<file path="config.mk">
export PLATFORM = ihp-sg13g2
export DESIGN_NAME = izh_population_sequencer
export DESIGN_NICKNAME = d
export VERILOG_FILES = /design/src/rtl/izh_population_sequencer.sv
export SDC_FILE = /design/constraint.sdc
export NUM_CORES = 1
export LEC_CHECK = 0
export BUFFER_PORTS_ARGS = -buffer_cell sg13g2_buf_2
export CORE_ASPECT_RATIO = 1.1
export CORE_MARGIN = 20
export CORE_UTILIZATION = 44
export CTS_CLUSTER_SIZE = 7
export DETAILED_ROUTE_END_ITERATION = 6
export PLACE_DENSITY = 0.67
export SETUP_SLACK_MARGIN = 0.4
export SYNTH_ARGS = -nofsm -noshare
export SYNTH_HDL_FRONTEND = slang
export SYNTH_SLANG_ARGS = --single-unit
</file>
<file path="constraint.sdc">
create_clock -name clk -period 8.85 [get_ports clk]
set_input_delay 0.885 -clock clk [delete_from_list [all_inputs] [get_ports clk]]
set_output_delay 0.885 -clock clk [all_outputs]
set_load 0.02 [all_outputs]
</file>
<file path="src/rtl/izh_population_sequencer.sv">
// Per-tick sweep controller for the time-multiplexed Izhikevich core: fetches each
// neuron's current, strobes the core through read/write, and collects fire bits.
module izh_population_sequencer #(
    parameter int N_NEURONS = 128,
    parameter int ADDR_W    = 7
) (
    input  logic                 clk,
    input  logic                 reset,
    input  logic                 tick,
    input  logic                 enable,
    input  logic                 clear_overrun,
    output logic                 cur_req,
    output logic [ADDR_W-1:0]    cur_addr,
    input  logic                 cur_valid,
    input  logic [31:0]          cur_data,
    output logic [ADDR_W-1:0]    core_addr,
    output logic [31:0]          core_I,
    output logic                 core_we,
    output logic                 core_first_pass,
    input  logic                 core_fired,
    output logic                 busy,
    output logic                 sweep_done,
    output logic [N_NEURONS-1:0] population,
    output logic [31:0]          sweep_count,
    output logic                 overrun
);

    typedef enum logic [2:0] {IDLE, FETCH, READ, WRITE, DONE} state_t;

    state_t                 state, state_nx;
    logic [ADDR_W-1:0]      idx;
    // The last neuron's bit goes straight into population, so it needs no shadow slot.
    logic [N_NEURONS-2:0]   shadow;
    logic                   last;
    logic                   start;

    assign last      = (idx == ADDR_W'(N_NEURONS - 1));
    assign start     = tick && enable;
    assign cur_addr  = idx;
    assign core_addr = idx;

    always_ff @(posedge clk or posedge reset) begin
        if (reset) state <= IDLE;
        else       state <= state_nx;
    end

    always_comb begin
        state_nx   = state;
        cur_req    = 1'b0;
        core_we    = 1'b0;
        busy       = 1'b1;
        sweep_done = 1'b0;
        case (state)
            IDLE: begin
                busy = 1'b0;
                if (start) state_nx = FETCH;
            end
            FETCH: begin
                cur_req = 1'b1;
                if (cur_valid) state_nx = READ;
            end
            READ:  state_nx = WRITE;
            WRITE: begin
                core_we  = 1'b1;
                state_nx = last ? DONE : FETCH;
            end
            DONE: begin
                sweep_done = 1'b1;
                state_nx   = IDLE;
            end
            default: state_nx = IDLE;
        endcase
    end

    always_ff @(posedge clk or posedge reset) begin
        if (reset) begin
            idx             <= '0;
            core_I          <= '0;
            shadow          <= '0;
            population      <= '0;
            sweep_count     <= '0;
            core_first_pass <= 1'b1;
        end else begin
            case (state)
                IDLE:  if (start) idx <= '0;
                FETCH: if (cur_valid) core_I <= cur_data;
                WRITE: begin
                    if (last) begin
                        population      <= {core_fired, shadow};
                        sweep_count     <= sweep_count + 32'd1;
                        core_first_pass <= 1'b0;
                    end else begin
                        shadow[idx] <= core_fired;
                        idx         <= idx + ADDR_W'(1);
                    end
                end
                default: ;
            endcase
        end
    end

    // A dropped tick outranks a simultaneous clear so no overrun is ever lost.
    always_ff @(posedge clk or posedge reset) begin
        if (reset)                overrun <= 1'b0;
        else if (tick && busy)    overrun <= 1'b1;
        else if (clear_overrun)   overrun <= 1'b0;
    end

endmodule

</file>
==> reports/results.ini, run 1 <==
[yosys]
synth_flop_cell=dfrbpq_1
syn_area_mm2=0.0254
syn_nets=1042
yosys_register_bits=331
synthDistinctLibCells=35
ys_warn_count=1
ys_seq_area_share_pct=63.9
syn_avg_cell_area_um2=25.3
syn_inst=1003

[clock_tree]
cts_setup_buffers=0
clock_latency_ns=0.32
hold_buffers=0
clock_path_buffers=3
htree_levels=3
cts_made_buffers=57
clkSlewWorstSetupHoldPaths_ns=0.02
clock-sinks=331
cts_tree=done
cts.repair.resized=0
cts_root_buf=buf_8

[sta]
rsz0062_at_grt=false
fin_skew_ns=0.0120
drv_fanout=0
worst_pin_slew_ns=0.691
slew_violations=0
tns_ns=0
hold_viol=0
fin_crit_sh_pct=29.6
max_clock_freq_mhz=382
setup_violations=0
min_period_ns=2.62
slew_headroom_pct=72.5

[final_layout]
final_cell_area_mm2=0.0299
final_nets=1393
stdcell_count=1353
syn2layout_area_growth_pct=17.8
insertedDiodeCount=0
fillers=2915
final_core_util_pct=53.2
register_area_mm2=0.0162
drive_gt1_share_pct=25.0
multiInputGateArea_mm2=0.00801

[placed_design]
gp_congestion=0.578
dpl.cell_count=1295
placed_area_mm2=0.0274
hpwl_um=37100
port_buffers=250

[die]
rows=65
die_area_mm2=0.0785
die_h_um=292
n_tap_cell=0
ios=251
core_mm2=0.0561
start_util_pct=45.2
dieWidth_um=269

[critical_path]
r2r-start=state[1]$_DFFE_PP0P_
worst-r2r-setup-slack_ns=6.23
start_kind=register
arrival_ns=2.81
crit_path_end_kind=register
crit_path_max_fanout=8
setup.worst_path.start=state[1]$_DFFE_PP0P_
critPathKind=reg2reg
worstPathRequired_ns=9.04

[global_route]
overflow=0
grt_pass1_vias=9160
grt_pass1_wl_um=71000
antenna_found_initial=0
grt_max_degree=9
grtUsageTotal_pct=7.88

[route]
wl_metal2_um=23600
drc_errors=0
wire_per_inst_um=35.6
wl_metal4_um=604
dr_wl_metal3_um=24000
first_pass_iters=4
wl_um=48200
dr.first_iter.drc_count=283
ant_nets=0
viasPerCell=6.11
vias=8268

[outcome]
outcome=complete, no violations

[power]
ir_worst_vdd_mv=1.42
power_density_mw_per_mm2=131
power_leakage_nw=1860

[worst_hold_path]
hp-start=core_first_pass$_DFFE_PP1P_
hold_path.class=reg2reg

[flow_run]
maxCapViolations=0

-- synthesized netlist by cell type (13+ instances only) --
cell type	number	area, um^2
nor2_1	58	421
buf_4	13	189
xnor2_1	27	392
nand2_2	13	142
mux2_1	287	5210
buf_2	13	118
nand3_1	15	136
buf_1	27	196
buf_8	19	448
nand2_1	93	675
dfrbpq_1	331	16200
-- worst max-delay path, stage by stage (launching register included) --
cell,delay [ns]
dfrbpq_1,0.23
nor2b_2,0.14
nand4_1,0.34
nand2b_2,0.41
inv_16,0.05
buf_1,0.17
buf_1,0.24
buf_1,0.20
buf_1,0.23
buf_1,0.26
mux2_1,0.21
-- logic make-up after synthesis --
logic type,count (synthesis),share of synthesized area [%]
mux,287,20.5
simple gates,247,8.46
buf+inv,87,4.51
compound gates,19,0.744
xor+xnor,32,1.83
flops,331,63.9
-- area by class of cell --
class | count | area share, %
timing repair buffer | 366 | 10.4
inverter | 13 | 0.340
sequential | 331 | 54.3
multi-input combinational | 585 | 26.8
clock buffer | 58 | 8.15
-- state kept, by name (all words and copies together), names as in the netlist --
signal and count:
shadow 127, core_addr 7, core_I 32, sweep_count 32, state 3, core_first_pass 1, population 128, overrun 1
-- power breakdown --
group | switching, mW | total (mW) | internal (mW)
Clock | 0.433 | 1.31 | 0.874
Combinational | 0.234 | 0.383 | 0.149
Sequential | 0.0471 | 2.22 | 2.18
-- metal layers --
| layer | global-route usage (%) | part of all wire [%] | up-vias |
|---|---|---|---|
| Metal5 | 0 | 0 | - |
| Metal1 | - | - | 4392 |
| Metal4 | 0.192 | 1.3 | 0 |
| Metal2 | 17.5 | 49 | 3815 |
| Metal3 | 14.2 | 50 | 61 |
-- worst paths after layout --
check	cells after the start	end
min in group asynchronous	2	sweep_count[8]$_DFFE_PP0P_
setup / recovery	10	population[40]$_DFFE_PP0P_
setup reg to reg	10	population[40]$_DFFE_PP0P_
max in group asynchronous	9	shadow[122]$_DFFE_PP0P_
hold reg to reg	2	core_first_pass$_DFFE_PP1P_
hold / removal	2	core_first_pass$_DFFE_PP1P_
-- placed cells by master, fill, tap and decap left out, types with 5 or more instances in the layout --
master / synthesis / layout
and2_1: 10 / 10
and3_1: 5 / 5
and4_1: 6 / 6
buf_1: 27 / 116
buf_16: 2 / 49
buf_2: 13 / 250
buf_8: 19 / 9
dfrbpq_1: 331 / 331
inv_1: 11 / 11
mux2_1: 287 / 287
nand2_1: 93 / 93
nand2_2: 13 / 13
nand3_1: 15 / 15
nand4_1: 10 / 10
nor2_1: 58 / 58
nor2_2: 5 / 5
nor3_1: 11 / 11
nor3_2: 6 / 6
o21ai_1: 10 / 10
xnor2_1: 27 / 27
xor2_1: 5 / 5
-- metrics by stage --
stage	hold slack (ns)	setup slack [ns]	power, mW
after floorplan	0.284	2.18	2.52
after global placement	0.272	6.12	2.62
after detailed placement	0.272	6.08	2.63
after CTS	0.280	6.19	3.93
after global routing	0.299	6.01	4.02
final	0.276	6.23	3.92
No activity file was read; power rests on OpenSTA's default activity.
==> run 2: changes to the inputs <==
PLACE_DENSITY = 0.69   (was 0.67)
clock period = 2.3 ns   (was 8.85 ns; I/O delays follow)
==> reports/results.ini, run 2 (synthesized netlist as in run 1, its figures left out) <==
[critical_path]
start_kind=register
r2r-start=state[0]$_DFFE_PP0P_
crit_path_end_kind=register
timing.rr.end=shadow[92]$_DFFE_PP0P_
critPathKind=reg2reg
worstPathRequired_ns=2.50  ; -6.54 ns
crit_path_max_fanout=8  ; unchanged
arrival_ns=1.86  ; -0.95 ns
r2r_cells=5  ; -5
worst-r2r-setup-slack_ns=0.65  ; -5.59 ns

[route]
drc_errors=0  ; unchanged
dr.first_iter.drc_count=338  ; +19%
first_pass_iters=4  ; unchanged
wl_um=48100  ; -0.30%
vias=8375  ; +1.3%
ant_nets=0  ; unchanged
wire_per_inst_um=35.1  ; -1.5%
viasPerCell=6.12  ; +0.11%

[final_layout]
insertedDiodeCount=0  ; unchanged
mostFrequentLayoutCells=dfrbpq_1 (331), mux2_1 (287), buf_2 (262)
syn2layout_area_growth_pct=18.4
reg_top3=population: 128 flops, shadow: 127 flops
drive_gt1_share_pct=25.8  ; +0.80 points
largest_reg_flops=128  ; unchanged
final_cell_area_mm2=0.0300  ; +0.59%
top_register=population
final_common_cell=dfrbpq_1
final_nets=1409  ; +1.1%

[die]
die_area_mm2=0.0785  ; unchanged
die_h_um=292  ; unchanged
rows=65  ; unchanged
ios=251  ; unchanged
dieWidth_um=269  ; unchanged
n_tap_cell=0  ; unchanged
core_mm2=0.0561  ; unchanged
start_util_pct=45.2  ; unchanged

[clock_tree]
cts_tree=done
clkSlewWorstSetupHoldPaths_ns=0.03  ; about the same
cts_made_buffers=57  ; unchanged
clock-sinks=331  ; unchanged
clock_latency_ns=0.33  ; about the same
cts_root_buf=buf_8
clock_path_buffers=3  ; unchanged
htree_levels=3  ; unchanged
cts.repair.resized=0  ; unchanged

[global_route]
grt_pass1_vias=9158  ; -0.022%
grt_max_degree=9  ; unchanged
grtUsageTotal_pct=7.83  ; -0.055 points
grt_pass1_wl_um=70100  ; -1.2%
antenna_found_initial=0  ; unchanged
overflow=0  ; unchanged

[placed_design]
port_buffers=250  ; unchanged
gp_congestion=0.570  ; -1.3%
placed_area_mm2=0.0276  ; +0.53%
hpwl_um=37100  ; -0.15%

[worst_hold_path]
hp-start=cur_data[22]
hold_path.class=in2reg
hold_path_end=core_I[22]$_DFFE_PP0P_
whs_path_depth=2  ; unchanged

[sta]
whs_ns=0.101  ; -0.175 ns
worst_pin_slew_ns=0.491  ; -0.199 ns
drv_fanout=0  ; unchanged
fin_crit_sh_pct=71.9  ; +42 points
tns_ns=0  ; unchanged
slew_headroom_pct=80.4  ; +8.0 points
min_period_ns=1.65  ; -0.961 ns
hold_viol=0  ; unchanged
max_clock_freq_mhz=605  ; +58%
slew_violations=0  ; unchanged
fin_skew_ns=0.0167  ; +0.00473 ns
setup_violations=0  ; unchanged
rsz0062_at_grt=false

[power]
power_density_mw_per_mm2=502  ; +280%
ir_worst_vdd_mv=4.68  ; +230%
power_leakage_nw=1860  ; about the same

[flow_run]
maxCapViolations=0  ; unchanged

[outcome]
outcome=complete, no violations

## run 2: cell count changes in the layout (fill, tap and decap cells not counted)
cell	before	now
buf_1	116	118
buf_8	9	11
inv_1	11	10
buf_2	250	262
inv_4	0	1
## run 2: metrics by stage
step / total power [mW] / util (%) / instances / worst slack, ns
after CTS: 15.2 / 53.5 / 1367 / 0.532
after global placement: 10.1 / 49.1 / 1309 / 0.590
final: 15.1 / 53.5 / 1369 / 0.646
after detailed placement: 10.1 / 49.1 / 1309 / 0.557
after global routing: 15.5 / 53.5 / 1369 / 0.437
after floorplan: 9.59 / - / 1003 / 0.424
## run 2: worst max path at each step
| stage | from | to | cells after the start |
|---|---|---|---|
| floorplan | reset | core_I[0]$_DFFE_PP0P_ | 1 |
| global placement | core_addr[1]$_DFFE_PP0P_ | sweep_count[3]$_DFFE_PP0P_ | 8 |
| detailed placement | core_addr[1]$_DFFE_PP0P_ | sweep_count[3]$_DFFE_PP0P_ | 8 |
| CTS | core_addr[1]$_DFFE_PP0P_ | sweep_count[3]$_DFFE_PP0P_ | 8 |
| global route | state[0]$_DFFE_PP0P_ | shadow[89]$_DFFE_PP0P_ | 5 |
| finish | state[0]$_DFFE_PP0P_ | shadow[92]$_DFFE_PP0P_ | 5 |
## run 2: worst max-delay path: stages (launching register included)
cell      delay, ns
dfrbpq_1       0.25
nand3b_1       0.34
nor3_2         0.25
nor2b_1        0.38
nand2_1        0.14
mux2_1         0.16
## run 2: power by group
group          switching [mW]  total [mW]  internal, mW
Sequential              0.179        8.55          8.37
Combinational           0.909        1.49         0.583
Clock                    1.67        5.03          3.36
Total                    2.75        15.1          12.3
## run 2: repair_timing
item	in CTS	in global routing
hold buffers	0	0
endpoints found under the setup margin	0	2
endpoints found under the hold margin	0	0
setup buffers	0	2
## run 2: routing by layer
| metal | up-vias | part of all wire (%) | wire (um) | track usage, % |
|---|---|---|---|---|
| Metal1 | 4426 | - | - | - |
| Metal2 | 3860 | 49 | 23300 | 18.0 |
| Metal4 | 2 | 2.2 | 1030 | 0.0878 |
| Metal3 | 87 | 49 | 23700 | 13.7 |
| Metal5 | - | 0 | 0 | 0 |
## run 2: final cells by class
class / count / area [um^2]
Clock buffer: 58 / 2430
Multi-Input combinational cell: 585 / 8010
Sequential cell: 331 / 16200
Inverter: 13 / 107
Fill cell: 2854 / 26100
Timing Repair Buffer: 382 / 3280
==> run 3: changes to the inputs <==
PLACE_DENSITY = 0.67   (was 0.69)
clock period = 1.59 ns   (was 2.3 ns; I/O delays follow)
==> reports/results.ini, run 3 (synthesized netlist as in run 1, its figures left out) <==
[die]
dieWidth_um=269  ; unchanged
die_h_um=292  ; unchanged
rows=65  ; unchanged
core_mm2=0.0561  ; unchanged
n_tap_cell=0  ; unchanged
ios=251  ; unchanged
die_area_mm2=0.0785  ; unchanged
start_util_pct=45.2  ; unchanged

[final_layout]
stdcell_count=1510  ; +10%
register_area_mm2=0.0162  ; +0.18%
insertedDiodeCount=0  ; unchanged
final_common_cell=dfrbpq_1
fillers=2696  ; -5.5%
multiInputGateArea_mm2=0.00851  ; +6.3%
mostFrequentLayoutCells=dfrbpq_1 (315), buf_2 (294), mux2_1 (287)
syn2layout_area_growth_pct=31.1
final_nets=1530  ; +8.6%
drive_gt1_share_pct=40.7  ; +15 points
largest_reg_flops=128  ; unchanged
final_core_util_pct=59.3  ; +5.7 points
reg_top3=population: 128 flops, shadow: 127 flops
top_register=population

[flow_run]
maxCapViolations=0  ; unchanged

[placed_design]
hpwl_um=37200  ; +0.46%
gp_congestion=0.580  ; +1.6%
port_buffers=250  ; unchanged
dpl.cell_count=1336  ; +2.1%

[global_route]
overflow=0  ; unchanged
antenna_found_initial=0  ; unchanged
grt_pass1_vias=9609  ; +4.9%
grt_pass1_wl_um=73800  ; +5.2%
grtUsageTotal_pct=8.16  ; +0.33 points
grt_max_degree=9  ; unchanged

[route]
ant_nets=0  ; unchanged
drc_errors=0  ; unchanged
viasPerCell=5.82  ; -4.9%
dr.first_iter.drc_count=387  ; +14%
wire_per_inst_um=33.6  ; -4.2%
wl_um=50800  ; +5.6%
first_pass_iters=4  ; unchanged
vias=8789  ; +4.9%

[clock_tree]
htree_levels=3  ; unchanged
clock_path_buffers=3  ; unchanged
cts_root_buf=buf_8
clkSlewWorstSetupHoldPaths_ns=0.03  ; about the same
clock_latency_ns=0.32  ; about the same
cts_made_buffers=57  ; unchanged
cts_tree=done
clock-sinks=331  ; unchanged

[sta]
setup_violations=0  ; unchanged
tns_ns=0  ; unchanged
max_clock_freq_mhz=779  ; +29%
hold_viol=0  ; unchanged
drv_fanout=0  ; unchanged
whs_ns=0.0390  ; -0.0621 ns
fin_crit_sh_pct=80.7  ; +8.8 points
min_period_ns=1.28  ; -0.370 ns
slew_violations=0  ; unchanged
slew_headroom_pct=87.7  ; +7.3 points
fin_skew_ns=0.00795  ; -0.00873 ns
worst_pin_slew_ns=0.309  ; -0.182 ns
rsz0062_at_grt=true

[power]
ir_worst_vdd_mv=11.4  ; +140%
power_frac_clock_pct=33.2  ; -0.2 points
power_density_mw_per_mm2=679  ; +35%
switching_share_pct=19.1  ; +0.80 points
comb_power_share_pct=12.0  ; +2.1 points
power_switching_mw=4.30  ; +56%
intPower_mw=18.3  ; +48%
share_seq_of_total_power_pct=54.8  ; -1.9 points
power_leakage_nw=1730  ; -7.0%

[worst_hold_path]
hold_path.class=in2reg

[critical_path]
critPathKind=reg2reg
worstPathRequired_ns=1.79  ; -0.71 ns
start_kind=register
arrival_ns=1.49  ; -0.37 ns
crit_path_end_kind=register
crit_path_max_fanout=6  ; -2

[outcome]
outcome=complete, no violations

[run 3: power groups by stage]
stage | Sequential (mW) | Clock, mW | Combinational [mW]
final | 12.4 | 7.49 | 2.72
after global routing | 12.4 | 7.86 | 2.93
after CTS | 12.4 | 7.56 | 2.54
after detailed placement | 12.5 | 0 | 2.25
after global placement | 12.4 | 0 | 2.24
after floorplan | 12.6 | 0 | 1.21
[run 3: worst paths after layout]
kind / from / to / slack, ns / cells after the start
setup / recovery: state[2]$_DFFE_PP0P_ / shadow[64]$_DFFE_PP0P_ / 0.31 / 8
hold / removal: cur_data[27] / core_I[27]$_DFFE_PP0P_ / 0.04 / 2
setup reg to reg: state[2]$_DFFE_PP0P_ / shadow[64]$_DFFE_PP0P_ / 0.31 / 8
hold reg to reg: state[2]$_DFFE_PP0P_ / state[1]$_DFFE_PP0P_ / 0.27 / 1
max in group asynchronous: reset / shadow[98]$_DFFE_PP0P_ / 0.83 / 6
min in group asynchronous: reset / population[18]$_DFFE_PP0P_ / 0.09 / 2
[run 3: what timing repair did]
| item | CTS | global route |
|---|---|---|
| pin swaps | 22 | 29 |
| setup buffers | 53 | 34 |
| gates resized for setup | 174 | 128 |
| hold endpoints to repair | 2 | 7 |
| endpoints found under the setup margin | 322 | 316 |
| hold buffers | 2 | 7 |
[run 3: layout make-up]
type / count / share of cell area (%)
sequential: 331 / 48.8
multi-input combinational: 585 / 25.6
timing repair buffer: 503 / 17.5
clock buffer: 78 / 7.76
inverter: 13 / 0.371
[run 3: stage by stage]
stage	power [mW]	area, um^2	worst slack [ns]
after global routing	23.2	33300	0.238
after global placement	14.7	27900	0.162
final	22.6	33300	0.306
after CTS	22.5	32300	0.338
after detailed placement	14.7	27900	0.117
after floorplan	13.9	25400	0.382
[run 3: critical path, stage by stage, from the launching register on]
cell and delay, ns:
dfrbpq_2 0.19, nand3b_1 0.15, buf_8 0.13, nor3_2 0.12
buf_2 0.13, nand2_2 0.10, buf_8 0.12, nor2_2 0.05
mux2_1 0.16
[run 3: per-layer routing]
| metal | track usage (%) | wire length [um] | vias to the layer above |
|---|---|---|---|
| Metal5 | 0 | 0 | - |
| Metal4 | 0.0549 | 847 | 0 |
| Metal3 | 14.1 | 23900 | 115 |
| Metal2 | 19.0 | 26000 | 3979 |
| Metal1 | - | - | 4695 |
